$ cat src/rtl/mult_share_arbiter.sv
// Round-robin arbiter sharing one unsigned BITS x BITS multiplier among
// NREQ requesters. One operation in flight: grant, wait MULT_LAT cycles for
// the external multiplier, then hold the tagged product until it is accepted.
//
// state | meaning
// IDLE  | no operation in flight; grants the next requester in round-robin order
// WAIT  | operands held on mult_a/mult_b; counter runs down the multiplier latency
// RESP  | product and requester id held on resp_* until resp_ready
module mult_share_arbiter #(
  parameter int BITS     = 4,
  parameter int NREQ     = 4,
  parameter int MULT_LAT = 2
) (
  input  logic                       clk,
  input  logic                       rst,
  input  logic [NREQ-1:0]            req_valid,
  input  logic [NREQ*BITS-1:0]       req_a,
  input  logic [NREQ*BITS-1:0]       req_b,
  output logic [NREQ-1:0]            req_ready,
  output logic [BITS-1:0]            mult_a,
  output logic [BITS-1:0]            mult_b,
  input  logic [2*BITS-1:0]          mult_p,
  output logic                       resp_valid,
  output logic [$clog2(NREQ)-1:0]    resp_id,
  output logic [2*BITS-1:0]          resp_p,
  input  logic                       resp_ready,
  output logic                       busy
);

  localparam int IDW = $clog2(NREQ);
  // Counter only needs to hold MULT_LAT-1; keep at least one bit.
  localparam int CW  = (MULT_LAT > 1) ? $clog2(MULT_LAT) : 1;

  typedef enum logic [1:0] {
    IDLE = 2'd0,
    WAIT = 2'd1,
    RESP = 2'd2
  } state_t;

  state_t           state;
  logic [IDW-1:0]   ptr;
  logic [IDW-1:0]   id_q;
  logic [CW-1:0]    cnt;

  logic             lo_found;
  logic             hi_found;
  logic [IDW-1:0]   lo_idx;
  logic [IDW-1:0]   hi_idx;
  logic [BITS-1:0]  lo_a;
  logic [BITS-1:0]  lo_b;
  logic [BITS-1:0]  hi_a;
  logic [BITS-1:0]  hi_b;

  logic             gnt_found;
  logic [IDW-1:0]   gnt_idx;
  logic [BITS-1:0]  gnt_a;
  logic [BITS-1:0]  gnt_b;
  logic [IDW-1:0]   ptr_next;

  // Round-robin pick: lowest requester at or above the pointer, otherwise
  // wrap around to the lowest requester overall. The descending loop leaves
  // the lowest matching index in each candidate.
  always_comb begin
    lo_found = 1'b0;
    hi_found = 1'b0;
    lo_idx   = '0;
    hi_idx   = '0;
    lo_a     = '0;
    lo_b     = '0;
    hi_a     = '0;
    hi_b     = '0;
    for (int i = NREQ - 1; i >= 0; i--) begin
      if (req_valid[i]) begin
        lo_found = 1'b1;
        lo_idx   = IDW'(i);
        lo_a     = req_a[i*BITS +: BITS];
        lo_b     = req_b[i*BITS +: BITS];
        if (IDW'(i) >= ptr) begin
          hi_found = 1'b1;
          hi_idx   = IDW'(i);
          hi_a     = req_a[i*BITS +: BITS];
          hi_b     = req_b[i*BITS +: BITS];
        end
      end
    end
    gnt_found = lo_found;
    gnt_idx   = hi_found ? hi_idx : lo_idx;
    gnt_a     = hi_found ? hi_a   : lo_a;
    gnt_b     = hi_found ? hi_b   : lo_b;
    ptr_next  = (gnt_idx == IDW'(NREQ - 1)) ? '0 : gnt_idx + IDW'(1);
  end

  // One-hot accept strobe, only while IDLE and out of reset.
  always_comb begin
    req_ready = '0;
    if (state == IDLE && gnt_found && !rst) begin
      req_ready[gnt_idx] = 1'b1;
    end
  end

  assign busy = (state != IDLE);

  // Sequencer: grant, hold operands for the multiplier latency, present result.
  always_ff @(posedge clk or posedge rst) begin
    if (rst) begin
      state      <= IDLE;
      ptr        <= '0;
      id_q       <= '0;
      cnt        <= '0;
      mult_a     <= '0;
      mult_b     <= '0;
      resp_valid <= 1'b0;
      resp_id    <= '0;
      resp_p     <= '0;
    end else begin
      case (state)
        IDLE: begin
          if (gnt_found) begin
            mult_a <= gnt_a;
            mult_b <= gnt_b;
            id_q   <= gnt_idx;
            ptr    <= ptr_next;
            cnt    <= CW'(MULT_LAT - 1);
            state  <= WAIT;
          end
        end
        WAIT: begin
          if (cnt == '0) begin
            resp_p     <= mult_p;
            resp_id    <= id_q;
            resp_valid <= 1'b1;
            state      <= RESP;
          end else begin
            cnt <= cnt - CW'(1);
          end
        end
        RESP: begin
          if (resp_ready) begin
            resp_valid <= 1'b0;
            state      <= IDLE;
          end
        end
        default: begin
          state <= IDLE;
        end
      endcase
    end
  end

endmodule

$ cat config.mk
export PLATFORM = asap7
export DESIGN_NAME = mult_share_arbiter
export DESIGN_NICKNAME = d
export VERILOG_FILES = /design/src/rtl/mult_share_arbiter.sv
export SDC_FILE = /design/constraint.sdc
export NUM_CORES = 1
export LEC_CHECK = 0
export ABC_AREA = 0
export BUFFER_PORTS_ARGS = -buffer_cell BUFx2_ASAP7_75t_R
export CORE_MARGIN = 1.5
export CORE_UTILIZATION = 48
export CORNER = TC
export CTS_CLUSTER_SIZE = 25
export DETAILED_ROUTE_END_ITERATION = 10
export HOLD_SLACK_MARGIN = 2.0
export PLACE_DENSITY = 0.78
export SYNTH_ARGS = -nofsm -noshare
export SYNTH_HDL_FRONTEND = slang
export SYNTH_SLANG_ARGS = --single-unit
$ cat constraint.sdc
# times in ps, capacitances in fF
create_clock -name clk -period 260 [get_ports clk]
set_clock_uncertainty 10 [all_clocks]
set_input_delay 26 -clock clk [delete_from_list [all_inputs] [get_ports clk]]
set_output_delay 26 -clock clk [all_outputs]
set_load 2 [all_outputs]
==> results of run 1 <==
==> cell type report <==
| type | instances | share of cell area (%) |
|---|---|---|
| sequential | 26 | 23.33 |
| tap | 58 | 4.003 |
| inverter | 46 | 4.762 |
| multi-input combinational | 171 | 40.55 |
| clock buffer | 3 | 0.5176 |
| timing repair buffer | 123 | 23.98 |
| tie | 26 | 2.692 |
| clock inverter | 1 | 0.1725 |
==> per-stage QoR <==
step                      setup WS [ps]  cell area [um^2]  setup TNS, ps  hold slack [ps]  power, mW
final                            -65.97             42.25         -662.2            9.772     0.8820
after floorplan                  -7.009             31.93         -13.91            28.93     0.6479
after global routing             -72.84             42.25         -741.8            11.45     0.9155
after CTS                        -65.41             42.17         -654.2            10.31     0.8793
after detailed placement         -26.74             39.75         -155.7            48.45     0.7906
after global placement           -20.94             39.75         -109.0            48.34     0.7826
==> registers in the layout (all words and copies together) (netlist names) <==
| name | flops |
|---|---|
| id_q | 2 |
| state | 2 |
| mult_a | 4 |
| resp_valid | 1 |
| resp_p | 8 |
| resp_id | 2 |
| cnt | 1 |
| mult_b | 4 |
| ptr | 2 |
==> Yosys cell counts (all sizes together) <==
master,count
NOR2,13
AND3,13
DFFASRHQN,26
AO21,22
NAND2,27
AND5,4
XNOR2,1
AOI21,10
OR2,1
NAND3,1
OA33,1
NOR3,1
OR4,8
OR3,14
AO32,3
AO221,6
INV,46
BUF,20
TIEHI,1
OA211,13
AOI22,1
OA21,17
AND2,11
OAI21,4
==> worst max-delay path: cells and delay by family (launching register included) <==
kind / cells / cell delay [ps]
buf+inv: 3 / 53
compound gates: 2 / 59
simple gates: 2 / 56
flops: 1 / 69
==> metal layers <==
layer	global-route usage (%)	share of wire, %	vias up
M1	-	-	1131
M2	17.18	37	1542
M3	16.11	50	193
M4	1.873	9.3	36
M5	2.240	4.0	0
M6	0	0	0
M7	0	0	-
==> power groups by stage <==
| stage | registers, mW | clock network [mW] | logic, mW |
|---|---|---|---|
| 5_1_grt | 0.246 | 0.0540 | 0.615 |
| 3_3_place_gp | 0.247 | 0 | 0.535 |
| 3_5_place_dp | 0.249 | 0 | 0.542 |
| 2_1_floorplan | 0.247 | 0 | 0.401 |
| 4_1_cts | 0.243 | 0.0516 | 0.584 |
| 6_report | 0.243 | 0.0502 | 0.589 |
==> final timing paths <==
path	endpoint	slack, ps	cells after the start
min in group clk	mult_b[1]$_DFFE_PP0P_	14	5
setup / recovery	req_ready[1]	-66	7
hold / removal	ptr[1]$_DFFE_PP0P_	10	4
max in group asynchronous	mult_a[2]$_DFFE_PP0P_	195	4
setup reg to reg	mult_a[3]$_DFFE_PP0P_	-54	9
hold reg to reg	mult_a[0]$_DFFE_PP0P_	46	1
==> cell families (layout without fill, tap and decap cells) <==
group,after synthesis,in the layout,share of synthesized area [%]
xor gates and xnor gates,1,1,0.5206
other,1,26,0.1420
AOI/OAI and AO/OA,77,77,27.02
DFF,26,26,31.99
and+or+nand+nor,93,93,27.64
buffers and inverters,66,173,12.68
==> repair_timing <==
action | in CTS | in global routing
hold buffers | 13 | 0
pin swaps | 10 | 11
setup endpoints to repair | 13 | 13
resized for setup | 10 | 0
setup buffers | 8 | 2
hold endpoints to repair | 37 | 0
==> run summary, run 1 <==
CTS
- number of clock sinks seen by CTS: 26
- cell at the root of the clock tree: BUFx2
- Clock Path Buffers: 2
- TritonCTS buffer count: 3
- # H-tree levels: 1
- clock tree from TritonCTS: built
- register clock-pin slew on the reported worst setup and hold paths: 45 ps
- worst skew pair latency: 51 ps

Final layout
- Layout Area Growth over Synthesis: 37.15%
- fill cell instance count of the final layout: 351
- multi-input logic area: 17.13 um^2
- Finished Core Util: 67.52%
- final net count: 444
- commonest cells after routing, fill and taps aside: BUFx2, INVx1, BUFx3
- fraction of layout instances using a drive strength above 1: 43.69%
- filler-free cell count of the finished design: 454
- diode count: 0
- most common cell after layout, fill and taps aside: BUFx2
- sequential standard cell area: 9.856 um^2

STA
- transition time at the pin with the least slew margin: 101.5 ps
- share of the clock period used by the worst path after layout: 125.4%
- final critical path time including I/O delays and setup: 326.0 ps
- crit path setup slack, layout: -65.97 ps
- maximum frequency from static timing analysis: 3068 MHz
- total count of max-transition violations in the final report: 0
- Slew HR: 68.30%
- number of hold-slack violations in the final timing report: 0
- # setup viols final: 13
- setup repair after global routing missed its margin: true

Worst setup path
- startpoint class of the critical path: flop
- endpoint kind of the worst setup timing path: output pin
- R2R Path Start: ptr[1]$_DFFE_PP0P_
- crit path launch: ptr[1]$_DFFE_PP0P_
- kind of critical path: flop to output pin
- Critical Path AT: 290 ps
- required time at the endpoint of the critical path: 224 ps
- worst-path fanout max: 6
- cell type of the slowest stage on the worst timing path: DFFASRHQNx1
- largest stage delay on the critical path: 69 ps
- cells along the critical path: BUFx6f -> AND2x4 -> AO21x1 -> AO221x1 -> OR4x1 -> INVx1 -> BUFx3

Routing
- detailed-route via count: 2902
- initial drt markers: 69
- M3 wire length: 389 um
- M2 wire length: 284 um
- M4 WL post-DR: 72 um
- number of iterations in the first detailed-routing pass: 4
- DR WL/cell: 1.714 um
- Antenna Nets Post-Route: 0
- total length of routed wires: 778 um
- Avg Vias per Cell: 6.392
- post-route DRC violation count: 0

Place
- total half-perimeter wirelength after legalization and detailed placement: 593.2 um
- Final Wtd Congestion: 0.5036
- Placed Cells: 428
- # port buffers: 70

Logic synthesis
- part of the Yosys area used for sequential elements: 31.99%
- summed instance area of the synthesized netlist: 30.81 um^2
- number of instances in the synthesized netlist: 264
- post-synth cell types: 26
- mean instance size in the synthesized netlist: 0.1167 um^2
- YS warnings: 1
- top cell type by total area after synthesis: DFFASRHQNx1
- main area contributors after synthesis: DFFASRHQNx1, NAND2x1, INVx1, AO21x1, OA21x2
- total of flip-flops plus latches after synthesis: 26
- top-area cell type share of the netlist area: 31.99%

Power and ir drop
- proportion of total power due to net switching: 39.83%
- total net switching power: 0.3513 mW
- Internal Pwr Total: 0.5307 mW
- power density relative to cell area: 20870 mW/mm^2
- maximum resistive drop on vdd: 4.895 mV
- Pleak: 31.72 nW
- share of power burned in the clock network: 5.7%
- combinational share of power: 66.8%
- part of the power in registers: 27.5%

Flow run
- max-capacitance violation count: 0

GRT
- pin count of the biggest net entering global routing: 27
- global-route usage over all layers: 7.749%
- first-pass GRT wire length: 1260 um
- via count of the first global-routing pass: 2739
- total congestion overflow after global routing: 0

Outcome
- run status: finished with violations
- violated checks: negative setup slack

Floorplanning
- area enclosed by the die boundary: 121.2 um^2
- floorplan core area: 62.58 um^2
- IO Pins: 71
- Site Rows: 29
- effective utilization at floorplan: 49.23%
- overall die width: 11.01 um
- Die Y: 11.01 um

Worst hold path
- class of the tightest hold or removal check: primary input to async pin

Power figures use the tool's default switching activity.
==> inputs of run 2 (changes only) <==
--- a/config.mk
+++ b/config.mk
@@ -5,7 +5,7 @@
 export SDC_FILE = /design/constraint.sdc
 export NUM_CORES = 1
 export LEC_CHECK = 0
-export ABC_AREA = 0
+export ABC_AREA = 1
 export BUFFER_PORTS_ARGS = -buffer_cell BUFx2_ASAP7_75t_R
 export CORE_MARGIN = 1.5
 export CORE_UTILIZATION = 48
==> run summary, run 2 <==
Power and ir drop
- combinational share of power: 67.6%, +0.8 points
- total chip power: 0.8796 mW, -0.27%
- maximum resistive drop on vdd: 4.554 mV, -7.0%
- Internal Pwr Total: 0.4903 mW, -7.6%
- part of the power in registers: 26.9%, -0.6 points
- total net switching power: 0.3893 mW, +11%
- share of power burned in the clock network: 5.5%, -0.2 points
- proportion of total power due to net switching: 44.26%, +4.4 points
- power density relative to cell area: 20130 mW/mm^2, -3.6%
- Pleak: 32.06 nW, +1.1%

Place
- total half-perimeter wirelength after legalization and detailed placement: 611.7 um, +3.1%
- placed cell area: 40.37 um^2, +1.6%
- worst slack at placement: 2.269 ps, +29.01 ps
- Final Wtd Congestion: 0.5516, +9.5%
- Placed Cells: 426, -0.47%
- # port buffers: 70, unchanged

Routing
- number of iterations in the first detailed-routing pass: 3, -1
- Antenna Nets Post-Route: 0, unchanged
- total length of routed wires: 737 um, -5.3%
- detailed-route via count: 2758, -5.0%
- initial drt markers: 69, unchanged
- DR WL/cell: 1.599 um, -6.7%
- post-route DRC violation count: 0, unchanged
- Avg Vias per Cell: 5.983, -6.4%

Logic synthesis
- main area contributors after synthesis: DFFASRHQNx1, AOI21x1, OAI21x1, AO21x1, NAND2x1
- YS warnings: 1, unchanged
- leading post-synthesis cells by instance count: INVx1, AO21x1, AOI21x1
- compound-gate portion of the synthesized area: 34.58%, +7.6 points
- summed instance area of the synthesized netlist: 31.07 um^2, +0.85%
- simple logic cell fraction of the synthesized area: 24.07%, -3.6 points
- synthesized-area fraction occupied by adder cells: 0%, unchanged
- Most used DFF post-synth: DFFASRHQNx1
- post-synth cell types: 28, +7.7%
- top-area cell type share of the netlist area: 31.72%, -0.27 points
- largest family of logic cells by synthesized area: compound AO/OA/AOI/OAI gates
- part of the Yosys area used for sequential elements: 31.72%, -0.27 points
- total of flip-flops plus latches after synthesis: 26, unchanged
- cell with the most instances after synthesis: INVx1
- top cell type by total area after synthesis: DFFASRHQNx1
- xor/xnor share of the synthesized area: 0%, -0.52 points
- async set-reset flop share out of synthesis: 100.0%, unchanged
- number of instances in the synthesized netlist: 257, -2.7%
- mean instance size in the synthesized netlist: 0.1209 um^2, +3.6%

Worst setup path
- endpoint kind of the worst setup timing path: output pin
- family of cells with the greatest summed delay on the critical path: flip-flops
- cell type of the slowest stage on the worst timing path: DFFASRHQNx1
- combined buffer and inverter count along the critical path: 2, -1
- worst-path fanout max: 4, -2
- cell depth of the worst setup path: 6, -1
- kind of critical path: flop to output pin
- cells along the critical path: INVx2 -> AOI21x1 -> NOR2x2 -> AOI21x1 -> AND3x1 -> BUFx3
- largest stage delay on the critical path: 81 ps, +12 ps
- flop2flop setup slack: -6 ps, +47 ps
- Critical Path AT: 284 ps, -6 ps
- Worst Setup EP: req_ready[0]
- worst-case reg-to-reg path depth: 8, -1
- crit path launch: ptr[1]$_DFFE_PP0P_
- endpoint of the lowest-slack register-to-register path: ptr[1]$_DFFE_PP0P_
- required time at the endpoint of the critical path: 224 ps, about the same
- Top cell by count, worst path: AOI21x1
- startpoint class of the critical path: flop
- R2R Path Start: ptr[0]$_DFFE_PP0P_

Final layout
- commonest cells after routing, fill and taps aside: BUFx2, INVx1, BUFx3
- diode count: 0, unchanged
- Finished Core Util: 69.83%, +2.3 points
- fraction of layout instances using a drive strength above 1: 41.69%, -2.0 points
- final non-filler cell area: 43.70 um^2, +3.4%
- most common cell after layout, fill and taps aside: BUFx2
- Top reg by flops: resp_p
- final net count: 451, +1.6%
- registers with the highest flip-flop counts: resp_p x8, mult_a x4, mult_b x4
- filler-free cell count of the finished design: 461, +1.5%
- Layout Area Growth over Synthesis: 40.64%
- max reg flops: 8, unchanged

Floorplanning
- effective utilization at floorplan: 49.65%, +0.42 points
- IO Pins: 71, unchanged
- overall die width: 11.05 um, +0.31%
- floorplan core area: 62.58 um^2, unchanged
- area enclosed by the die boundary: 122.0 um^2, +0.62%
- Site Rows: 29, unchanged
- Die Y: 11.05 um, +0.31%

STA
- setup repair after global routing missed its margin: true
- share of the clock period used by the worst path after layout: 123.3%, -2.1 points
- number of hold-slack violations in the final timing report: 0, unchanged
- crit path setup slack, layout: -60.45 ps, +5.519 ps
- # setup viols final: 10, -3
- transition time at the pin with the least slew margin: 93.34 ps, -8.114 ps
- total count of max-transition violations in the final report: 0, unchanged
- final critical path time including I/O delays and setup: 320.5 ps, -5.519 ps
- maximum frequency from static timing analysis: 3121 MHz, +1.7%
- Slew HR: 70.83%, +2.5 points

Flow run
- max-capacitance violation count: 0, unchanged

CTS
- # H-tree levels: 1, unchanged
- register clock-pin slew on the reported worst setup and hold paths: 44 ps, about the same
- TritonCTS buffer count: 3, unchanged
- number of clock sinks seen by CTS: 26, unchanged
- worst skew pair latency: 50 ps, about the same
- clock tree from TritonCTS: built
- cell at the root of the clock tree: BUFx2
- Clock Path Buffers: 2, unchanged

Outcome
- run status: finished with violations
- violated checks: negative setup slack

GRT
- global-route usage over all layers: 7.314%, -0.44 points
- first-pass GRT wire length: 1195 um, -5.2%
- total congestion overflow after global routing: 0, unchanged
- pin count of the biggest net entering global routing: 27, unchanged
- via count of the first global-routing pass: 2572, -6.1%

Worst hold path
- class of the tightest hold or removal check: primary input to flop

run 2: changes by cell type in the layout (fill, tap and decap cells not counted), moves of 6 or more:
cell / before / now
OA21x2: 17 / 2
OR3x1: 14 / 6
NOR2x2: 0 / 6
BUFx2: 82 / 93
NAND2x1: 26 / 17
AO21x1: 22 / 29
OR4x1: 8 / 0
OAI21x1: 4 / 26
AND2x2: 10 / 17
OA211x2: 13 / 2
INVx1: 46 / 39
AOI21x1: 10 / 28
run 2: layout make-up:
type / instances / area [um^2]
fillers: 316 / 18.88
multi-input cells: 176 / 18.52
repair buffers: 127 / 10.12
flip-flops and latches: 26 / 9.856
inverters: 44 / 2.085
well taps: 58 / 1.691
tie cells: 26 / 1.137
clock buffers: 3 / 0.2187
clock inverters: 1 / 0.07290
run 2: how the worst min path moves through the flow:
| stage | start | to | slack [ps] | cells after the start |
|---|---|---|---|---|
| global route | req_a[2] | mult_a[2]$_DFFE_PP0P_ | 3 | 5 |
| floorplan | resp_ready | state[1]$_DFFE_PP0P_ | 27 | 2 |
| detailed placement | resp_ready | state[1]$_DFFE_PP0P_ | 46 | 3 |
| global placement | resp_ready | state[1]$_DFFE_PP0P_ | 46 | 3 |
| finish | req_a[2] | mult_a[2]$_DFFE_PP0P_ | 3 | 5 |
| CTS | req_b[3] | mult_b[3]$_DFFE_PP0P_ | 2 | 5 |
run 2: through the flow:
| stage | setup TNS [ps] | hold WS, ps |
|---|---|---|
| floorplan | -102.8 | 27.12 |
| global placement | 0 | 46.06 |
| detailed placement | 0 | 45.99 |
| CTS | -242.8 | 2.091 |
| global route | -369.7 | 3.288 |
| finish | -266.2 | 2.736 |
run 2: what timing repair did:
action / CTS / global route
resized for setup: 7 / 12
setup endpoints to repair: 5 / 13
hold endpoints to repair: 43 / 4
gates cloned: 0 / 0
setup buffers: 2 / 6
pin swaps: 9 / 15
hold buffers: 20 / 4
run 2: worst min-delay path: cells and delay by family:
family                 cells  cell delay (ps)
buffers and inverters      1               17
AO/OA/AOI/OAI              4               42
run 2: metal layers:
layer  global-route usage, %  wire (um)  share of wire, %
M5                     2.260         28               3.8
M4                     2.025         70               9.5
M3                     14.44        353                48
M2                     16.86        284                39
M7                         0          0                 0
M6                         0          0                 0
run 2: logic make-up after synthesis:
family | Yosys count
flip-flops | 26
buffers and inverters | 54
AO/OA/AOI/OAI | 97
AND/OR/NAND/NOR | 79
other | 1
run 2: power groups by stage:
stage               sequential [mW]  clock [mW]  combinational, mW
floorplan                     0.240           0              0.400
global placement              0.240           0              0.546
detailed placement            0.241           0              0.551
CTS                           0.237      0.0495              0.567
global route                  0.240      0.0533              0.624
finish                        0.236      0.0488              0.595
==> inputs of run 3 (changes only) <==
--- a/config.mk
+++ b/config.mk
@@ -8,12 +8,12 @@
 export ABC_AREA = 1
 export BUFFER_PORTS_ARGS = -buffer_cell BUFx2_ASAP7_75t_R
 export CORE_MARGIN = 1.5
-export CORE_UTILIZATION = 48
+export CORE_UTILIZATION = 58
 export CORNER = TC
 export CTS_CLUSTER_SIZE = 25
 export DETAILED_ROUTE_END_ITERATION = 10
 export HOLD_SLACK_MARGIN = 2.0
-export PLACE_DENSITY = 0.78
+export PLACE_DENSITY = 0.88
 export SYNTH_ARGS = -nofsm -noshare
 export SYNTH_HDL_FRONTEND = slang
 export SYNTH_SLANG_ARGS = --single-unit
==> constraint.sdc (replaced) <==
# times in ps, capacitances in fF
create_clock -name clk -period 390 [get_ports clk]
set_clock_uncertainty 10 [all_clocks]
set_input_delay 39 -clock clk [delete_from_list [all_inputs] [get_ports clk]]
set_output_delay 39 -clock clk [all_outputs]
set_load 2 [all_outputs]
==> run summary, run 3 (synthesized netlist as in run 2, its figures left out) <==
CTS
- number of clock sinks seen by CTS: 26, unchanged
- register clock-pin slew on the reported worst setup and hold paths: 46 ps, +2 ps
- cell at the root of the clock tree: BUFx2
- clock tree from TritonCTS: built
- # H-tree levels: 1, unchanged
- TritonCTS buffer count: 3, unchanged
- Clock Path Buffers: 2, unchanged
- worst skew pair latency: 51 ps, about the same

Worst setup path
- worst-case reg-to-reg path depth: 6, -2
- Critical Path AT: 320 ps, +36 ps
- startpoint class of the critical path: flop
- cell type of the slowest stage on the worst timing path: DFFASRHQNx1
- cells along the critical path: AND2x2 -> INVx1 -> AOI21x1 -> AOI21x1 -> AND3x1 -> BUFx2
- endpoint kind of the worst setup timing path: output pin
- largest stage delay on the critical path: 84 ps, +3 ps
- worst-path fanout max: 15, +11
- kind of critical path: flop to output pin
- Top cell by count, worst path: AOI21x1
- required time at the endpoint of the critical path: 341 ps, +117 ps

Outcome
- run status: finished clean

Final layout
- diode count: 0, unchanged
- Finished Core Util: 76.64%, +6.8 points
- final net count: 406, -10%
- Layout Area Growth over Synthesis: 26.23%
- commonest cells after routing, fill and taps aside: BUFx2, INVx1, AO21x1
- Top reg by flops: resp_p
- registers with the highest flip-flop counts: resp_p x8, mult_a x4, mult_b x4
- most common cell after layout, fill and taps aside: BUFx2
- max reg flops: 8, unchanged
- fraction of layout instances using a drive strength above 1: 33.24%, -8.4 points

STA
- final critical path time including I/O delays and setup: 369.5 ps
- maximum frequency from static timing analysis: 2707 MHz
- number of hold-slack violations in the final timing report: 0, unchanged
- share of the clock period used by the worst path after layout: 94.74%
- transition time at the pin with the least slew margin: 224.2 ps, +130.9 ps
- Slew HR: 29.94%, -41 points
- total count of max-transition violations in the final report: 0, unchanged
- setup TNS: 0 ps, +266.2 ps
- # setup viols final: 0, -10
- setup repair after global routing missed its margin: false

Routing
- number of iterations in the first detailed-routing pass: 4, +1
- detailed-route via count: 2602, -5.7%
- Avg Vias per Cell: 6.346, +6.1%
- Antenna Nets Post-Route: 0, unchanged
- DR WL/cell: 1.759 um, +10%
- total length of routed wires: 721 um, -2.2%
- post-route DRC violation count: 0, unchanged
- initial drt markers: 41, -41%

GRT
- total congestion overflow after global routing: 0, unchanged
- pin count of the biggest net entering global routing: 27, unchanged
- global-route usage over all layers: 8.249%, +0.94 points
- via count of the first global-routing pass: 2500, -2.8%
- first-pass GRT wire length: 1165 um, -2.5%

Place
- total half-perimeter wirelength after legalization and detailed placement: 580.2 um, -5.1%
- Final Wtd Congestion: 0.5356, -2.9%
- # port buffers: 70, unchanged

Floorplanning
- IO Pins: 71, unchanged
- Die Y: 10.32 um, -6.6%
- floorplan core area: 51.18 um^2, -18%
- effective utilization at floorplan: 60.71%, +11 points
- Site Rows: 26, -10%
- overall die width: 10.32 um, -6.6%
- area enclosed by the die boundary: 106.5 um^2, -13%

Power and ir drop
- proportion of total power due to net switching: 46.40%, +2.1 points
- Pleak: 26.38 nW, -18%
- total net switching power: 0.2476 mW, -36%
- total chip power: 0.5336 mW, -39%
- maximum resistive drop on vdd: 3.071 mV, -33%
- part of the power in registers: 30.5%, +3.6 points
- combinational share of power: 63.2%, -4.4 points
- Internal Pwr Total: 0.2860 mW, -42%
- power density relative to cell area: 13610 mW/mm^2, -32%
- share of power burned in the clock network: 6.4%, +0.9 points

Flow run
- max-capacitance violation count: 0, unchanged

Worst hold path
- cell depth of the worst min-delay path: 3, -2
- class of the tightest hold or removal check: primary input to flop

-- run 3: changes by cell type in the layout (fill, tap and decap cells not counted), sizes merged --
cell	previous run	this run
BUF	130	85
-- run 3: worst paths after layout --
path | from | to | slack, ps
setup reg to reg | ptr[0]$_DFFE_PP0P_ | id_q[0]$_DFFE_PP0P_ | 101
min in group asynchronous | rst | mult_b[3]$_DFFE_PP0P_ | 28
max in group asynchronous | rst | resp_p[4]$_DFFE_PP0P_ | 301
hold / removal | mult_p[4] | resp_p[4]$_DFFE_PP0P_ | 4
hold reg to reg | resp_valid$_DFFE_PP0P_ | resp_valid$_DFFE_PP0P_ | 46
setup / recovery | ptr[1]$_DFFE_PP0P_ | req_ready[2] | 21
-- run 3: what timing repair did --
item / 4_1_cts / 5_1_grt
setup buffers: 2 / 2
resized for setup: 1 / 0
hold buffers: 7 / 0
pin swaps: 0 / 1
hold endpoints to repair: 7 / 0
endpoints found under the setup margin: 4 / 4
-- run 3: layout make-up --
cell class	count	area, um^2
multi-input combinational	176	18.28
clock inverter	1	0.07290
clock buffer	3	0.2187
timing repair buffer	82	6.051
inverter	44	2.085
sequential	26	9.856
fill	305	11.96
tap	52	1.516
tie	26	1.137
-- run 3: critical path, delay by kind of cell (launching register included) --
kind | cells | cell delay (ps)
AND/OR/NAND/NOR | 2 | 88
buffers and inverters | 2 | 50
flip-flops | 1 | 84
AO/OA/AOI/OAI | 2 | 45
-- run 3: metal layers --
metal / track usage [%] / vias up / wire length [um]
M3: 16.97 / 186 / 353
M4: 2.083 / 49 / 77
M1: - / 1023 / -
M2: 17.16 / 1344 / 239
M5: 3.731 / 0 / 51
M6: 0 / 0 / 0
M7: 0 / - / 0
-- run 3: metrics by stage --
step | setup WS (ps) | cells | area [um^2] | hold WS (ps)
floorplan | 99.35 | 282 | 32.16 | 40.12
global placement | 64.16 | 395 | 38.01 | 46.90
detailed placement | 57.44 | 395 | 38.01 | 47.34
CTS | 3.268 | 408 | 39.05 | 2.344
global route | 12.11 | 410 | 39.22 | 2.349
finish | 20.53 | 410 | 39.22 | 3.742
-- run 3: power groups by stage --
stage,combinational [mW],clock (mW),sequential [mW]
4_1_cts,0.336,0.0349,0.162
2_1_floorplan,0.267,0,0.160
5_1_grt,0.354,0.0367,0.165
3_3_place_gp,0.323,0,0.166
6_report,0.337,0.0340,0.163
3_5_place_dp,0.327,0,0.167
